==> src/rtl/serial_bus_bridge_pkg.sv <==
// Shared constants for the UART-to-bus bridge: frame opcodes, response bytes
// and FSM state encodings.
package serial_bus_bridge_pkg;

    localparam logic [7:0] OP_WRITE = 8'h01;
    localparam logic [7:0] OP_READ  = 8'h02;
    localparam logic [7:0] ST_ACK   = 8'h06;
    localparam logic [7:0] ST_NAK   = 8'h15;

    localparam logic [2:0] S_CMD     = 3'd0;
    localparam logic [2:0] S_ADR_HI  = 3'd1;
    localparam logic [2:0] S_ADR_LO  = 3'd2;
    localparam logic [2:0] S_DAT_HI  = 3'd3;
    localparam logic [2:0] S_DAT_LO  = 3'd4;
    localparam logic [2:0] S_BUS     = 3'd5;
    localparam logic [2:0] S_TX_LOAD = 3'd6;
    localparam logic [2:0] S_TX_WAIT = 3'd7;

endpackage

==> src/rtl/bridge_timeout_counter.sv <==
// Saturating 32-bit cycle counter; expired is raised in the LIMIT-th enabled
// cycle since the last clear.
module bridge_timeout_counter #(
    parameter int LIMIT = 1023
) (
    input  logic clk,
    input  logic reset,
    input  logic clear,
    input  logic enable,
    output logic expired
);

    localparam logic [31:0] LAST = 32'(LIMIT - 1);

    logic [31:0] count;

    always_ff @(posedge clk) begin
        if (reset || clear) begin
            count <= '0;
        end else if (enable && count != '1) begin
            count <= count + 32'd1;
        end
    end

    assign expired = enable && !clear && (count >= LAST);

endmodule

==> src/rtl/serial_bus_bridge.sv <==
// Decodes fixed-length binary frames from the UART, runs one 16-bit bus
// read/write and streams the status/data response back to the UART.
module serial_bus_bridge
    import serial_bus_bridge_pkg::*;
#(
    parameter int BUS_TIMEOUT  = 1023,
    parameter int BYTE_TIMEOUT = 100000
) (
    input  logic        clk,
    input  logic        reset,
    input  logic [7:0]  rx_data_i,
    input  logic        rx_dstrb_i,
    output logic [7:0]  tx_data_o,
    output logic        tx_dstrb_o,
    input  logic        tx_busy_i,
    output logic        wb_cyc_o,
    output logic        wb_stb_o,
    output logic        wb_we_o,
    output logic [15:0] wb_adr_o,
    output logic [15:0] wb_dat_o,
    input  logic [15:0] wb_dat_i,
    input  logic        wb_ack_i,
    output logic        frame_err_o
);

    logic [2:0]  state;
    logic [7:0]  opcode;
    logic [7:0]  adr_hi_q;
    logic [7:0]  adr_lo_q;
    logic [7:0]  dat_hi_q;
    logic [7:0]  status;
    logic [15:0] rd_data;
    logic [1:0]  byte_idx;
    logic [1:0]  resp_last;
    logic [1:0]  tx_hold;
    logic [7:0]  resp_byte;
    logic        in_frame;
    logic        in_bus;
    logic        gap_expired;
    logic        bus_expired;

    assign in_frame = (state == S_ADR_HI) || (state == S_ADR_LO) ||
                      (state == S_DAT_HI) || (state == S_DAT_LO);
    assign in_bus   = (state == S_BUS);

    bridge_timeout_counter #(.LIMIT(BYTE_TIMEOUT)) u_gap_cnt (
        .clk     (clk),
        .reset   (reset),
        .clear   (rx_dstrb_i || !in_frame),
        .enable  (in_frame),
        .expired (gap_expired)
    );

    bridge_timeout_counter #(.LIMIT(BUS_TIMEOUT)) u_bus_cnt (
        .clk     (clk),
        .reset   (reset),
        .clear   (!in_bus),
        .enable  (in_bus),
        .expired (bus_expired)
    );

    always_comb begin
        resp_byte = status;
        case (byte_idx)
            2'd1:    resp_byte = rd_data[15:8];
            2'd2:    resp_byte = rd_data[7:0];
            default: resp_byte = status;
        endcase
    end

    always_ff @(posedge clk) begin
        if (reset) begin
            state       <= S_CMD;
            tx_data_o   <= '0;
            tx_dstrb_o  <= 1'b0;
            wb_cyc_o    <= 1'b0;
            wb_stb_o    <= 1'b0;
            wb_we_o     <= 1'b0;
            wb_adr_o    <= '0;
            wb_dat_o    <= '0;
            frame_err_o <= 1'b0;
            byte_idx    <= '0;
            resp_last   <= '0;
            tx_hold     <= '0;
        end else begin
            tx_dstrb_o  <= 1'b0;
            frame_err_o <= 1'b0;
            case (state)
                S_CMD: begin
                    if (rx_dstrb_i) begin
                        opcode    <= rx_data_i;
                        byte_idx  <= '0;
                        resp_last <= '0;
                        if (rx_data_i == OP_WRITE || rx_data_i == OP_READ) begin
                            state <= S_ADR_HI;
                        end else begin
                            status      <= ST_NAK;
                            frame_err_o <= 1'b1;
                            state       <= S_TX_LOAD;
                        end
                    end
                end
                S_ADR_HI: begin
                    if (rx_dstrb_i) begin
                        adr_hi_q <= rx_data_i;
                        state    <= S_ADR_LO;
                    end else if (gap_expired) begin
                        frame_err_o <= 1'b1;
                        state       <= S_CMD;
                    end
                end
                S_ADR_LO: begin
                    if (rx_dstrb_i) begin
                        adr_lo_q <= rx_data_i;
                        if (opcode == OP_READ) begin
                            wb_adr_o <= {adr_hi_q, rx_data_i};
                            wb_we_o  <= 1'b0;
                            wb_cyc_o <= 1'b1;
                            wb_stb_o <= 1'b1;
                            state    <= S_BUS;
                        end else begin
                            state <= S_DAT_HI;
                        end
                    end else if (gap_expired) begin
                        frame_err_o <= 1'b1;
                        state       <= S_CMD;
                    end
                end
                S_DAT_HI: begin
                    if (rx_dstrb_i) begin
                        dat_hi_q <= rx_data_i;
                        state    <= S_DAT_LO;
                    end else if (gap_expired) begin
                        frame_err_o <= 1'b1;
                        state       <= S_CMD;
                    end
                end
                S_DAT_LO: begin
                    if (rx_dstrb_i) begin
                        wb_adr_o <= {adr_hi_q, adr_lo_q};
                        wb_dat_o <= {dat_hi_q, rx_data_i};
                        wb_we_o  <= 1'b1;
                        wb_cyc_o <= 1'b1;
                        wb_stb_o <= 1'b1;
                        state    <= S_BUS;
                    end else if (gap_expired) begin
                        frame_err_o <= 1'b1;
                        state       <= S_CMD;
                    end
                end
                // Ack is checked first so an ack in the timeout cycle succeeds
                S_BUS: begin
                    if (wb_ack_i) begin
                        wb_cyc_o <= 1'b0;
                        wb_stb_o <= 1'b0;
                        wb_we_o  <= 1'b0;
                        status   <= ST_ACK;
                        if (opcode == OP_READ) begin
                            rd_data   <= wb_dat_i;
                            resp_last <= 2'd2;
                        end
                        state <= S_TX_LOAD;
                    end else if (bus_expired) begin
                        wb_cyc_o    <= 1'b0;
                        wb_stb_o    <= 1'b0;
                        wb_we_o     <= 1'b0;
                        status      <= ST_NAK;
                        frame_err_o <= 1'b1;
                        state       <= S_TX_LOAD;
                    end
                end
                S_TX_LOAD: begin
                    if (!tx_busy_i) begin
                        tx_data_o  <= resp_byte;
                        tx_dstrb_o <= 1'b1;
                        tx_hold    <= 2'd2;
                        state      <= S_TX_WAIT;
                    end
                end
                // Busy is not trusted in the strobe cycle or the one after it
                S_TX_WAIT: begin
                    if (tx_hold != 2'd0) begin
                        tx_hold <= tx_hold - 2'd1;
                    end else if (!tx_busy_i) begin
                        if (byte_idx == resp_last) begin
                            state <= S_CMD;
                        end else begin
                            byte_idx <= byte_idx + 2'd1;
                            state    <= S_TX_LOAD;
                        end
                    end
                end
                default: state <= S_CMD;
            endcase
        end
    end

endmodule

==> config.mk <==
export PLATFORM = asap7
export DESIGN_NAME = serial_bus_bridge
export DESIGN_NICKNAME = d
export VERILOG_FILES = /design/src/rtl/serial_bus_bridge_pkg.sv /design/src/rtl/bridge_timeout_counter.sv /design/src/rtl/serial_bus_bridge.sv
export SDC_FILE = /design/constraint.sdc
export NUM_CORES = 1
export LEC_CHECK = 0
export BUFFER_PORTS_ARGS = -buffer_cell BUFx4_ASAP7_75t_R
export CORE_ASPECT_RATIO = 0.9
export CORE_MARGIN = 3
export CORE_UTILIZATION = 62
export CORNER = TC
export CTS_BUF_LIST = BUFx4_ASAP7_75t_R
export DETAILED_ROUTE_END_ITERATION = 7
export PLACE_DENSITY = 0.84
export SETUP_SLACK_MARGIN = 15.0
export SYNTH_ARGS = -nofsm -noshare
export SYNTH_HDL_FRONTEND = slang
export SYNTH_HIERARCHICAL = 1
export SYNTH_MINIMUM_KEEP_SIZE = 0
export SYNTH_SLANG_ARGS = --single-unit
==> constraint.sdc <==
# times in ps, capacitances in fF
create_clock -name clk -period 410 [get_ports clk]
set_input_delay 0 -clock clk [delete_from_list [all_inputs] [get_ports clk]]
set_output_delay 0 -clock clk [all_outputs]
set_load 1 [all_outputs]
==> results of run 1 <==
-- metal layers --
metal	wire length [µm]	part of all wire, %	global-route usage [%]	vias up
M1	-	-	-	3598
M2	986	39	17.5	4815
M3	1220	48	15.2	558
M4	236	9.3	1.78	68
M5	92	3.6	1.93	0
M6	0	0	0	0
M7	0	0	0	-
-- layout make-up --
type	count	area, µm²
multi-input cells	600	62.7
fillers	927	50.9
flip-flops and latches	166	48.4
repair buffers	192	16.4
inverters	124	5.50
well taps	96	2.80
clock inverters	13	2.39
clock buffers	19	1.94
-- cell families after synthesis --
logic type / share of synthesized area [%]
AO/OA/AOI/OAI: 21.7
XOR/XNOR: 1.18
adder cells (fa/ha/maj): 0.108
buffers and inverters: 8.96
flip-flops: 39.7
AND/OR/NAND/NOR: 28.4
-- state kept, by name, indices dropped and copies added (netlist names), 3 cells and up --
name	count
rd_data	16
u_gap_cnt/count	32
wb_dat_o	16
opcode	8
dat_hi_q	8
u_bus_cnt/count	32
state	3
tx_data_o	8
adr_hi_q	8
adr_lo_q	8
wb_adr_o	16
-- worst max-delay path: cells and delay by family, from the launching register on --
kind | cells | cell delay, ps
XOR/XNOR | 1 | 45
AND/OR/NAND/NOR | 5 | 196
buffers and inverters | 3 | 63
flip-flops | 1 | 58
-- synthesized netlist by cell type, types with 2 or more instances --
cell / n
DFFHQNx1: 166
INVx1: 121
NAND2x1: 84
AO21x1: 60
OA21x2: 52
OA211x2: 50
NOR2x1: 48
OR3x1: 46
AND3x1: 39
OR4x1: 33
OR2x2: 30
BUFx2: 29
OR5x1: 16
AND4x1: 13
AOI211x1: 13
AOI21x1: 13
BUFx3: 13
NOR3x1: 12
OAI21x1: 12
AND2x2: 11
AND5x1: 11
BUFx6f: 10
XNOR2x2: 9
AND3x2: 6
AO21x2: 5
OA31x2: 5
OAI22x1: 5
BUFx4f: 4
OR4x2: 4
AO31x2: 3
AO32x1: 3
AOI221x1: 2
INVx2: 2
NAND2x2: 2
-- power groups by stage --
stage / sequential (W) / clock [W] / combinational, W
after floorplan: 0.000688 / 0 / 0.000397
after global placement: 0.000692 / 0 / 0.000451
after detailed placement: 0.000693 / 0 / 0.000456
after CTS: 0.000671 / 0.000298 / 0.000486
after global routing: 0.000676 / 0.000311 / 0.000515
final: 0.000671 / 0.000297 / 0.000488
-- metrics by stage --
| stage | util [%] | area [µm²] |
|---|---|---|
| 2_1_floorplan | - | 122 |
| 3_3_place_gp | 67.1 | 128 |
| 3_5_place_dp | 67.1 | 128 |
| 4_1_cts | 73.4 | 140 |
| 5_1_grt | 73.4 | 140 |
| 6_report | 73.4 | 140 |
-- timing repair --
item                       4_1_cts  5_1_grt
hold buffers                   105        0
gates resized for setup          0        0
setup endpoints to repair        0        0
hold endpoints to repair        81        0
-- how the worst max path moves through the flow --
stage / end / slack, ps / start / cells after the start
2_1_floorplan: u_gap_cnt/count[28]$_SDFFE_PP0P_ / 67 / state[1]$_SDFFE_PP0P_ / 8
3_3_place_gp: u_bus_cnt/count[31]$_SDFFE_PP0P_ / 54 / state[0]$_SDFFE_PP0P_ / 8
3_5_place_dp: u_bus_cnt/count[31]$_SDFFE_PP0P_ / 46 / state[0]$_SDFFE_PP0P_ / 8
4_1_cts: u_gap_cnt/count[28]$_SDFFE_PP0P_ / 44 / state[0]$_SDFFE_PP0P_ / 9
5_1_grt: u_gap_cnt/count[28]$_SDFFE_PP0P_ / 28 / state[0]$_SDFFE_PP0P_ / 9
6_report: u_gap_cnt/count[28]$_SDFFE_PP0P_ / 40 / state[0]$_SDFFE_PP0P_ / 9
==> out/results.ini, run 1 <==
[layout]
diodes=0
final_nets=1130
synthToLayoutAreaGrowth_pct=14.8
drive_gt1_share_pct=37.2
mostFrequentLayoutCells=DFFHQNx1 (166), INVx1 (121), BUFx2 (105)
layout_commonest_cell=DFFHQNx1
fin_cells=1210

[critical_path]
r2r_end=u_gap_cnt/count[28]$_SDFFE_PP0P_
crit_chain=BUFx3 -> NAND2x1 -> XNOR2x2 -> INVx1 -> INVx1 -> OR5x1 -> OR3x2 -> OR5x1 -> AND3x2
rrSetupSlack_ps=40
crit_required_ps=482
cp-start-kind=flop
reg2reg_depth=9
slowest_delay_ps=58
cp.arrival_ps=442
endpoint_kind=flop
cp_max_fo=6
crit_type=flop to flop
cpMaxStageDelayCell=DFFHQNx1
r2r_start=state[0]$_SDFFE_PP0P_

[clock_tree]
tritoncts=done
insertion_delay_ps=78
clockBufferDepth=2
cts_buffers=17
cts_root_buffer=BUFx4
clkTransAtPathRegs_ps=30
cts_setup_buffers=0
cts.sinks=166
cts_max_level=4

[logic_synthesis]
synth_area_um2=122
synth_cell_types=49
async_flop_share_pct=0
syn_inst=947
yosysSeqAreaShare_pct=39.7
synth_top_area_cell=DFFHQNx1
postSynthAreaPerCell_um2=0.129
synth_seq_cells=166
syn-num-nets=976
ys_top_cells_by_area=DFFHQNx1 (40%), NAND2x1 (6.0%), OA211x2 (4.8%)
ys_warn_count=34
synth_flop_cell=DFFHQNx1
synth_top_cell_area_share_pct=39.7

[sta]
rsz0062_at_grt=false
slew_viol_final=0
fin_crit_ps=370
worstMarginPinSlew_ps=161
max_freq_ghz=2.70
finalClockSkew_ps=6.79
hold_viol=0
setup_viol=0
fin_tns_setup_ps=0
whs_ps=2.26
worst_slack_ps=40.0
slew_headroom_pct=49.5
post-route-period-util_pct=90.2

[floorplanning]
rows=48
dieArea_um2=401
core-area_um2=191
pin_count=74
die_x_um=20.8
initial_utilization_pct=63.9
die_y_um=19.3

[hold_path]
hp-class=input port to flop
hold-path-endpoint=status[1]$_SDFFCE_PN0P_
holdPathStages=6
min_from=wb_ack_i

[route]
initialDrtViolationCount=238
wl_per_cell_um=2.10
remaining_drc_errors=0
num_vias=9039
postRouteAntennaNets=0
via_per_inst=7.47
dr.pass1.iters=4
totalWireLength_um=2540

[status]
outcome=complete, no violations

[power]
clkPwrFrac_pct=20.4
fin_total_pwr_w=0.00146
seqPwrFrac_pct=46.1
leakage_nw=130
peakVddDrop_uv=4560
comb_power_share_pct=33.5
power_switching_w=0.000489
p_int_w=0.000968
switching_share_pct=33.6
powerDensity_nw_per_um2=10400

[placed_design]
numPortBuffers=73
gp_congestion=0.557
dp_cells=1073
dp_hpwl_um=1630
pre_cts_ws_ps=46.3

[global_route]
overflow=0
grt_pass1_vias=8254
grt_max_degree=49
grt_usage_pct=7.54
grt_pass1_wl_um=4060

[flow_run]
cap_violations=0

(Power assumes the default switching activity.)
==> run 2: changes to the inputs <==
Settings changed: CELL_PAD_IN_SITES_DETAIL_PLACEMENT set to 0, CELL_PAD_IN_SITES_GLOBAL_PLACEMENT set to 1, CORE_UTILIZATION 62 to 49, PLACE_DENSITY 0.84 to unset, PLACE_DENSITY_LB_ADDON set to 0.1.
==> run 2 against run 1 <==
  * Sequential share of layout area shrank 0.079 points
  * Fmax is 1.2% lower
  * Final cell count is 1.1% higher
  * Count of clock-buffer cells in the layout down 1
  * Sequential power about the same
  * Clock power about the same
  * Via count shrank 3.0%
  * Global-route usage shrank 1.2 points
  * Non-clock buffer count grew 1
  * Total power down 0.69%
  * First-iteration DRC count fell by 15%
  * Flip-flop and latch count did not move
  * Highest routed layer unchanged
==> out/results.ini, run 2 (same netlist as run 1, synthesis figures left out) <==
[critical_path]
cp_max_fo=8  ; +2
endpoint_kind=flop
r2r_end=u_gap_cnt/count[28]$_SDFFE_PP0P_
worstSetupEndpoint=u_gap_cnt/count[28]$_SDFFE_PP0P_
cp-start-kind=flop
reg2reg_depth=8  ; -1
r2r_start=state[0]$_SDFFE_PP0P_
cp.arrival_ps=449  ; +7 ps
crit_required_ps=484  ; +2 ps
setup.worst_path.start=state[0]$_SDFFE_PP0P_
rrSetupSlack_ps=35  ; -5 ps
crit_type=flop to flop

[clock_tree]
cts_setup_buffers=0  ; unchanged
insertion_delay_ps=78  ; about the same
cts.sinks=166  ; unchanged
cts_buffers=17  ; unchanged
cts_max_level=4  ; unchanged
tritoncts=done
cts_root_buffer=BUFx4
clkTransAtPathRegs_ps=31  ; about the same
clockBufferDepth=2  ; unchanged

[sta]
setup_viol=0  ; unchanged
hold_viol=0  ; unchanged
fin_tns_setup_ps=0  ; unchanged
fin_crit_ps=375  ; +4.56 ps
finalClockSkew_ps=6.76  ; -0.0334 ps
max_freq_ghz=2.67  ; -1.2%
worst_slack_ps=35.5  ; -4.56 ps
slew_viol_final=0  ; unchanged
post-route-period-util_pct=91.4  ; +1.1 points
worstMarginPinSlew_ps=153  ; -8.25 ps
rsz0062_at_grt=false
slew_headroom_pct=52.1  ; +2.6 points

[route]
via_per_inst=7.17  ; -4.0%
totalWireLength_um=2540  ; +0.28%
remaining_drc_errors=0  ; unchanged
postRouteAntennaNets=0  ; unchanged
wl_per_cell_um=2.08  ; -0.79%
initialDrtViolationCount=202  ; -15%
dr.pass1.iters=4  ; unchanged
num_vias=8770  ; -3.0%

[status]
outcome=complete, no violations

[layout]
diodes=0  ; unchanged
final_nets=1131  ; +0.088%
reg_top3=u_bus_cnt/count (32), u_gap_cnt/count (32)
mostFrequentLayoutCells=DFFHQNx1 (165), INVx1 (121), BUFx2 (106)
synthToLayoutAreaGrowth_pct=15.1
drive_gt1_share_pct=37.3  ; +0.15 points
layout_commonest_cell=DFFHQNx1

[global_route]
overflow=0  ; unchanged
grt_usage_pct=6.36  ; -1.2 points
grt_pass1_wl_um=3980  ; -1.9%
grt_pass1_vias=7911  ; -4.2%
grt_max_degree=49  ; unchanged

[power]
powerDensity_nw_per_um2=10300  ; -0.95%
leakage_nw=130  ; -0.11%
peakVddDrop_uv=6010  ; +32%

[floorplanning]
core-area_um2=242  ; +27%
rows=54  ; +13%
dieArea_um2=475  ; +18%
die_y_um=21.0  ; +8.6%
pin_count=74  ; unchanged
initial_utilization_pct=50.5  ; -13 points
die_x_um=22.6  ; +8.9%

[flow_run]
cap_violations=0  ; unchanged

[placed_design]
pre_cts_ws_ps=38.8  ; -7.52 ps
numPortBuffers=73  ; unchanged
gp_congestion=0.555  ; -0.39%
dp_hpwl_um=1710  ; +4.9%

[hold_path]
hp-class=input port to flop

-- run 2: worst min-delay path by stage --
stage | from | end | depth (start not counted)
after global routing | wb_ack_i | status[1]$_SDFFCE_PN0P_ | 6
after floorplan | wb_dat_i[10] | rd_data[10]$_DFFE_PP_ | 1
after detailed placement | wb_dat_i[7] | rd_data[7]$_DFFE_PP_ | 2
final | wb_ack_i | status[1]$_SDFFCE_PN0P_ | 6
after global placement | wb_dat_i[1] | rd_data[1]$_DFFE_PP_ | 2
after CTS | wb_ack_i | status[1]$_SDFFCE_PN0P_ | 6
-- run 2: worst max-delay path, stage by stage (launching register included) --
cell	delay [ps]
DFFHQNx2	84
NAND2x1	41
XNOR2x2	46
INVx1	19
INVx1	15
OR5x1	49
OR3x2	49
OR5x1	49
AND3x2	19
-- run 2: cell type report --
type / instances / area (µm²)
Clock inverter: 14 / 2.48
Clock buffer: 18 / 1.84
Inverter: 124 / 5.50
Sequential cell: 166 / 48.4
Timing Repair Buffer: 193 / 16.4
Tap cell: 108 / 3.15
Fill cell: 1313 / 101
Multi-Input combinational cell: 600 / 62.7
-- run 2: power breakdown --
part	switching, W	internal [W]	total, W
sequential	0.0000558	0.000616	0.000672
combinational	0.000235	0.000245	0.000480
clock	0.000194	0.000100	0.000294
-- run 2: through the flow --
step	total power (W)	cell area, µm²	utilization (%)	hold slack (ps)	instances
after detailed placement	0.00115	128	53.1	32.8	1085
after floorplan	0.00108	122	-	8.20	947
final	0.00145	141	58.1	3.54	1223
after global placement	0.00115	128	53.1	32.7	1085
after CTS	0.00145	140	58.1	2.09	1223
after global routing	0.00150	141	58.1	0.943	1223
-- run 2: layer usage --
metal  vias to the layer above  global-route usage (%)  wire, µm
M1                        3600                       -         -
M2                        4775                    16.1      1180
M3                         335                    11.6      1130
M4                          60                    1.42       159
M5                           0                    1.78        79
M6                           0                       0         0
M7                           -                       0         0
-- run 2: timing repair --
action | 4_1_cts | 5_1_grt
gates resized for setup | 0 | 1
hold buffers | 106 | 0
setup endpoints to repair | 0 | 2
hold endpoints to repair | 79 | 0
==> run 3: changes to the inputs <==
Settings changed: CORE_UTILIZATION 49 to 48, CTS_BUF_LIST BUFx4_ASAP7_75t_R to unset, MAX_ROUTING_LAYER set to M5.
==> run 3 against run 2 <==
  * Sequential power about the same
  * Combinational power increased by 2%
  * Total power rose by 11%
  * Fmax up 1.8%
  * Final cell count increased by 0.74%
  * Worst hold slack better by 0.56 ps
  * Via count is 0.26% lower
  * Utilization fell by 0.19 points
  * Clock power grew 52%
  * Largest cell class unchanged
  * Highest routed layer unchanged
==> out/results.ini, run 3 (same netlist as run 1, synthesis figures left out) <==
[sta]
fin_tns_setup_ps=0  ; unchanged
slew_headroom_pct=52.6  ; +0.43 points
worstMarginPinSlew_ps=152  ; -1.39 ps
post-route-period-util_pct=89.7  ; -1.6 points
fin_crit_ps=368  ; -6.61 ps
setup_viol=0  ; unchanged
max_freq_ghz=2.72  ; +1.8%
slew_viol_final=0  ; unchanged
hold_viol=0  ; unchanged
rsz0062_at_grt=false
finalClockSkew_ps=10.5  ; +3.71 ps

[clock_tree]
cts_root_buffer=BUFx4
insertion_delay_ps=90  ; +12 ps
clockBufferDepth=2  ; unchanged
post_cts_resized=0  ; unchanged
cts.sinks=166  ; unchanged
tritoncts=done
holdBufCountCts=106  ; unchanged
cts_max_level=4  ; unchanged
cts_setup_buffers=0  ; unchanged
cts_buffers=17  ; unchanged
clkTransAtPathRegs_ps=19  ; -12 ps

[floorplanning]
die_x_um=22.8  ; +0.76%
initial_utilization_pct=49.1  ; -1.4 points
dieArea_um2=482  ; +1.5%
core-area_um2=249  ; +2.8%
pin_count=74  ; unchanged
die_y_um=21.1  ; +0.74%
rows=55  ; +1.9%

[layout]
multi_input_area_um2=62.7  ; unchanged
drive_gt1_share_pct=37.6  ; +0.30 points
post-route-util_pct=57.9  ; -0.19 points
reg_top3=u_bus_cnt/count (32), u_gap_cnt/count (32)
final_nets=1138  ; +0.62%
fillers=1369  ; +4.3%
layout_commonest_cell=DFFHQNx1
seq_area_um2=48.4  ; about the same
fin_cells=1232  ; +0.74%
synthToLayoutAreaGrowth_pct=18.0
design_area_um2=144  ; +2.5%
mostFrequentLayoutCells=DFFHQNx1 (166), INVx1 (121), BUFx2 (108)
diodes=0  ; unchanged

[critical_path]
cp_max_fo=25  ; +17
crit_type=flop to flop
cp.arrival_ps=441  ; -7 ps
endpoint_kind=flop
cp-start-kind=flop
crit_required_ps=484  ; about the same

[global_route]
grt_usage_pct=8.22  ; +1.9 points
grt_pass1_vias=7870  ; -0.52%
grt_max_degree=49  ; unchanged
grt_pass1_wl_um=4060  ; +1.9%
overflow=0  ; unchanged

[placed_design]
dp_hpwl_um=1760  ; +3.0%
dp_cells=1092  ; +0.65%
numPortBuffers=73  ; unchanged
gp_congestion=0.608  ; +9.6%
postPlaceCellArea_um2=129  ; +0.48%

[route]
dr.pass1.iters=4  ; unchanged
wl_per_cell_um=2.11  ; +1.4%
num_vias=8747  ; -0.26%
via_per_inst=7.10  ; -0.99%
initialDrtViolationCount=224  ; +11%
totalWireLength_um=2600  ; +2.2%
postRouteAntennaNets=0  ; unchanged
remaining_drc_errors=0  ; unchanged

[power]
peakVddDrop_uv=4110  ; -32%
switching_share_pct=32.8  ; -0.72 points
clkPwrFrac_pct=27.8  ; +7.4 points
p_int_w=0.00108  ; +12%
comb_power_share_pct=30.4  ; -2.8 points
leakage_nw=135  ; +4.4%
seqPwrFrac_pct=41.8  ; -4.7 points
powerDensity_nw_per_um2=11200  ; +8.3%
power_switching_w=0.000528  ; +8.7%

[hold_path]
hp-class=input port to flop

[flow_run]
cap_violations=0  ; unchanged

[status]
outcome=complete, no violations

run 3: changes by cell type in the layout (fill, tap and decap cells not counted), moves of 3 or more:
cell    change
BUFx4      -17
BUFx10     +17
BUFx3       +3
INVx3       -3
run 3: power groups by stage:
stage	logic, W	registers [W]	clock network (W)
final	0.000488	0.000672	0.000447
after global routing	0.000514	0.000676	0.000467
after CTS	0.000490	0.000673	0.000452
after detailed placement	0.000461	0.000692	0
after global placement	0.000461	0.000692	0
after floorplan	0.000397	0.000688	0
run 3: final timing paths:
| kind | end | slack (ps) | cells after the start | startpoint |
|---|---|---|---|---|
| worst min-delay path | adr_hi_q[4]$_DFFE_PP_ | 4 | 5 | rx_data_i[4] |
| worst max register to register | u_gap_cnt/count[0]$_SDFFE_PP0P_ | 42 | 6 | u_gap_cnt/count[12]$_SDFFE_PP0P_ |
| worst max-delay path | u_gap_cnt/count[0]$_SDFFE_PP0P_ | 42 | 6 | u_gap_cnt/count[12]$_SDFFE_PP0P_ |
| worst min register to register | status[1]$_SDFFCE_PN0P_ | 53 | 1 | status[1]$_SDFFCE_PN0P_ |
run 3: area by class of cell:
| cell class | count | share of cell area, % |
|---|---|---|
| multi-input cells | 600 | 43.5 |
| flip-flops and latches | 166 | 33.6 |
| repair buffers | 200 | 11.9 |
| inverters | 124 | 3.82 |
| clock buffers | 18 | 2.48 |
| clock inverters | 14 | 2.45 |
| well taps | 110 | 2.23 |
run 3: worst max-delay path: stages (launching register included):
cell and delay (ps):
DFFHQNx1 71, OR4x1 61, OR5x1 60, BUFx3 30, OA31x2 62, XNOR2x2 44
AND2x2 20
run 3: per-stage QoR:
stage | hold WS [ps] | setup WS (ps) | total power (W)
4_1_cts | 1.04 | 44.4 | 0.00162
6_report | 4.09 | 42.1 | 0.00161
3_3_place_gp | 32.9 | 48.7 | 0.00115
3_5_place_dp | 32.9 | 45.3 | 0.00115
2_1_floorplan | 8.20 | 66.8 | 0.00108
5_1_grt | 0.835 | 33.4 | 0.00166
run 3: layer usage:
metal,routed length (µm),GRT usage (%),share of wire (%),vias up
M7,0,-,0,-
M6,0,-,0,0
M5,61,1.36,2.3,0
M4,134,1.58,5.2,56
M3,1210,12.2,47,320
M2,1190,15.4,46,4757
M1,-,-,-,3614
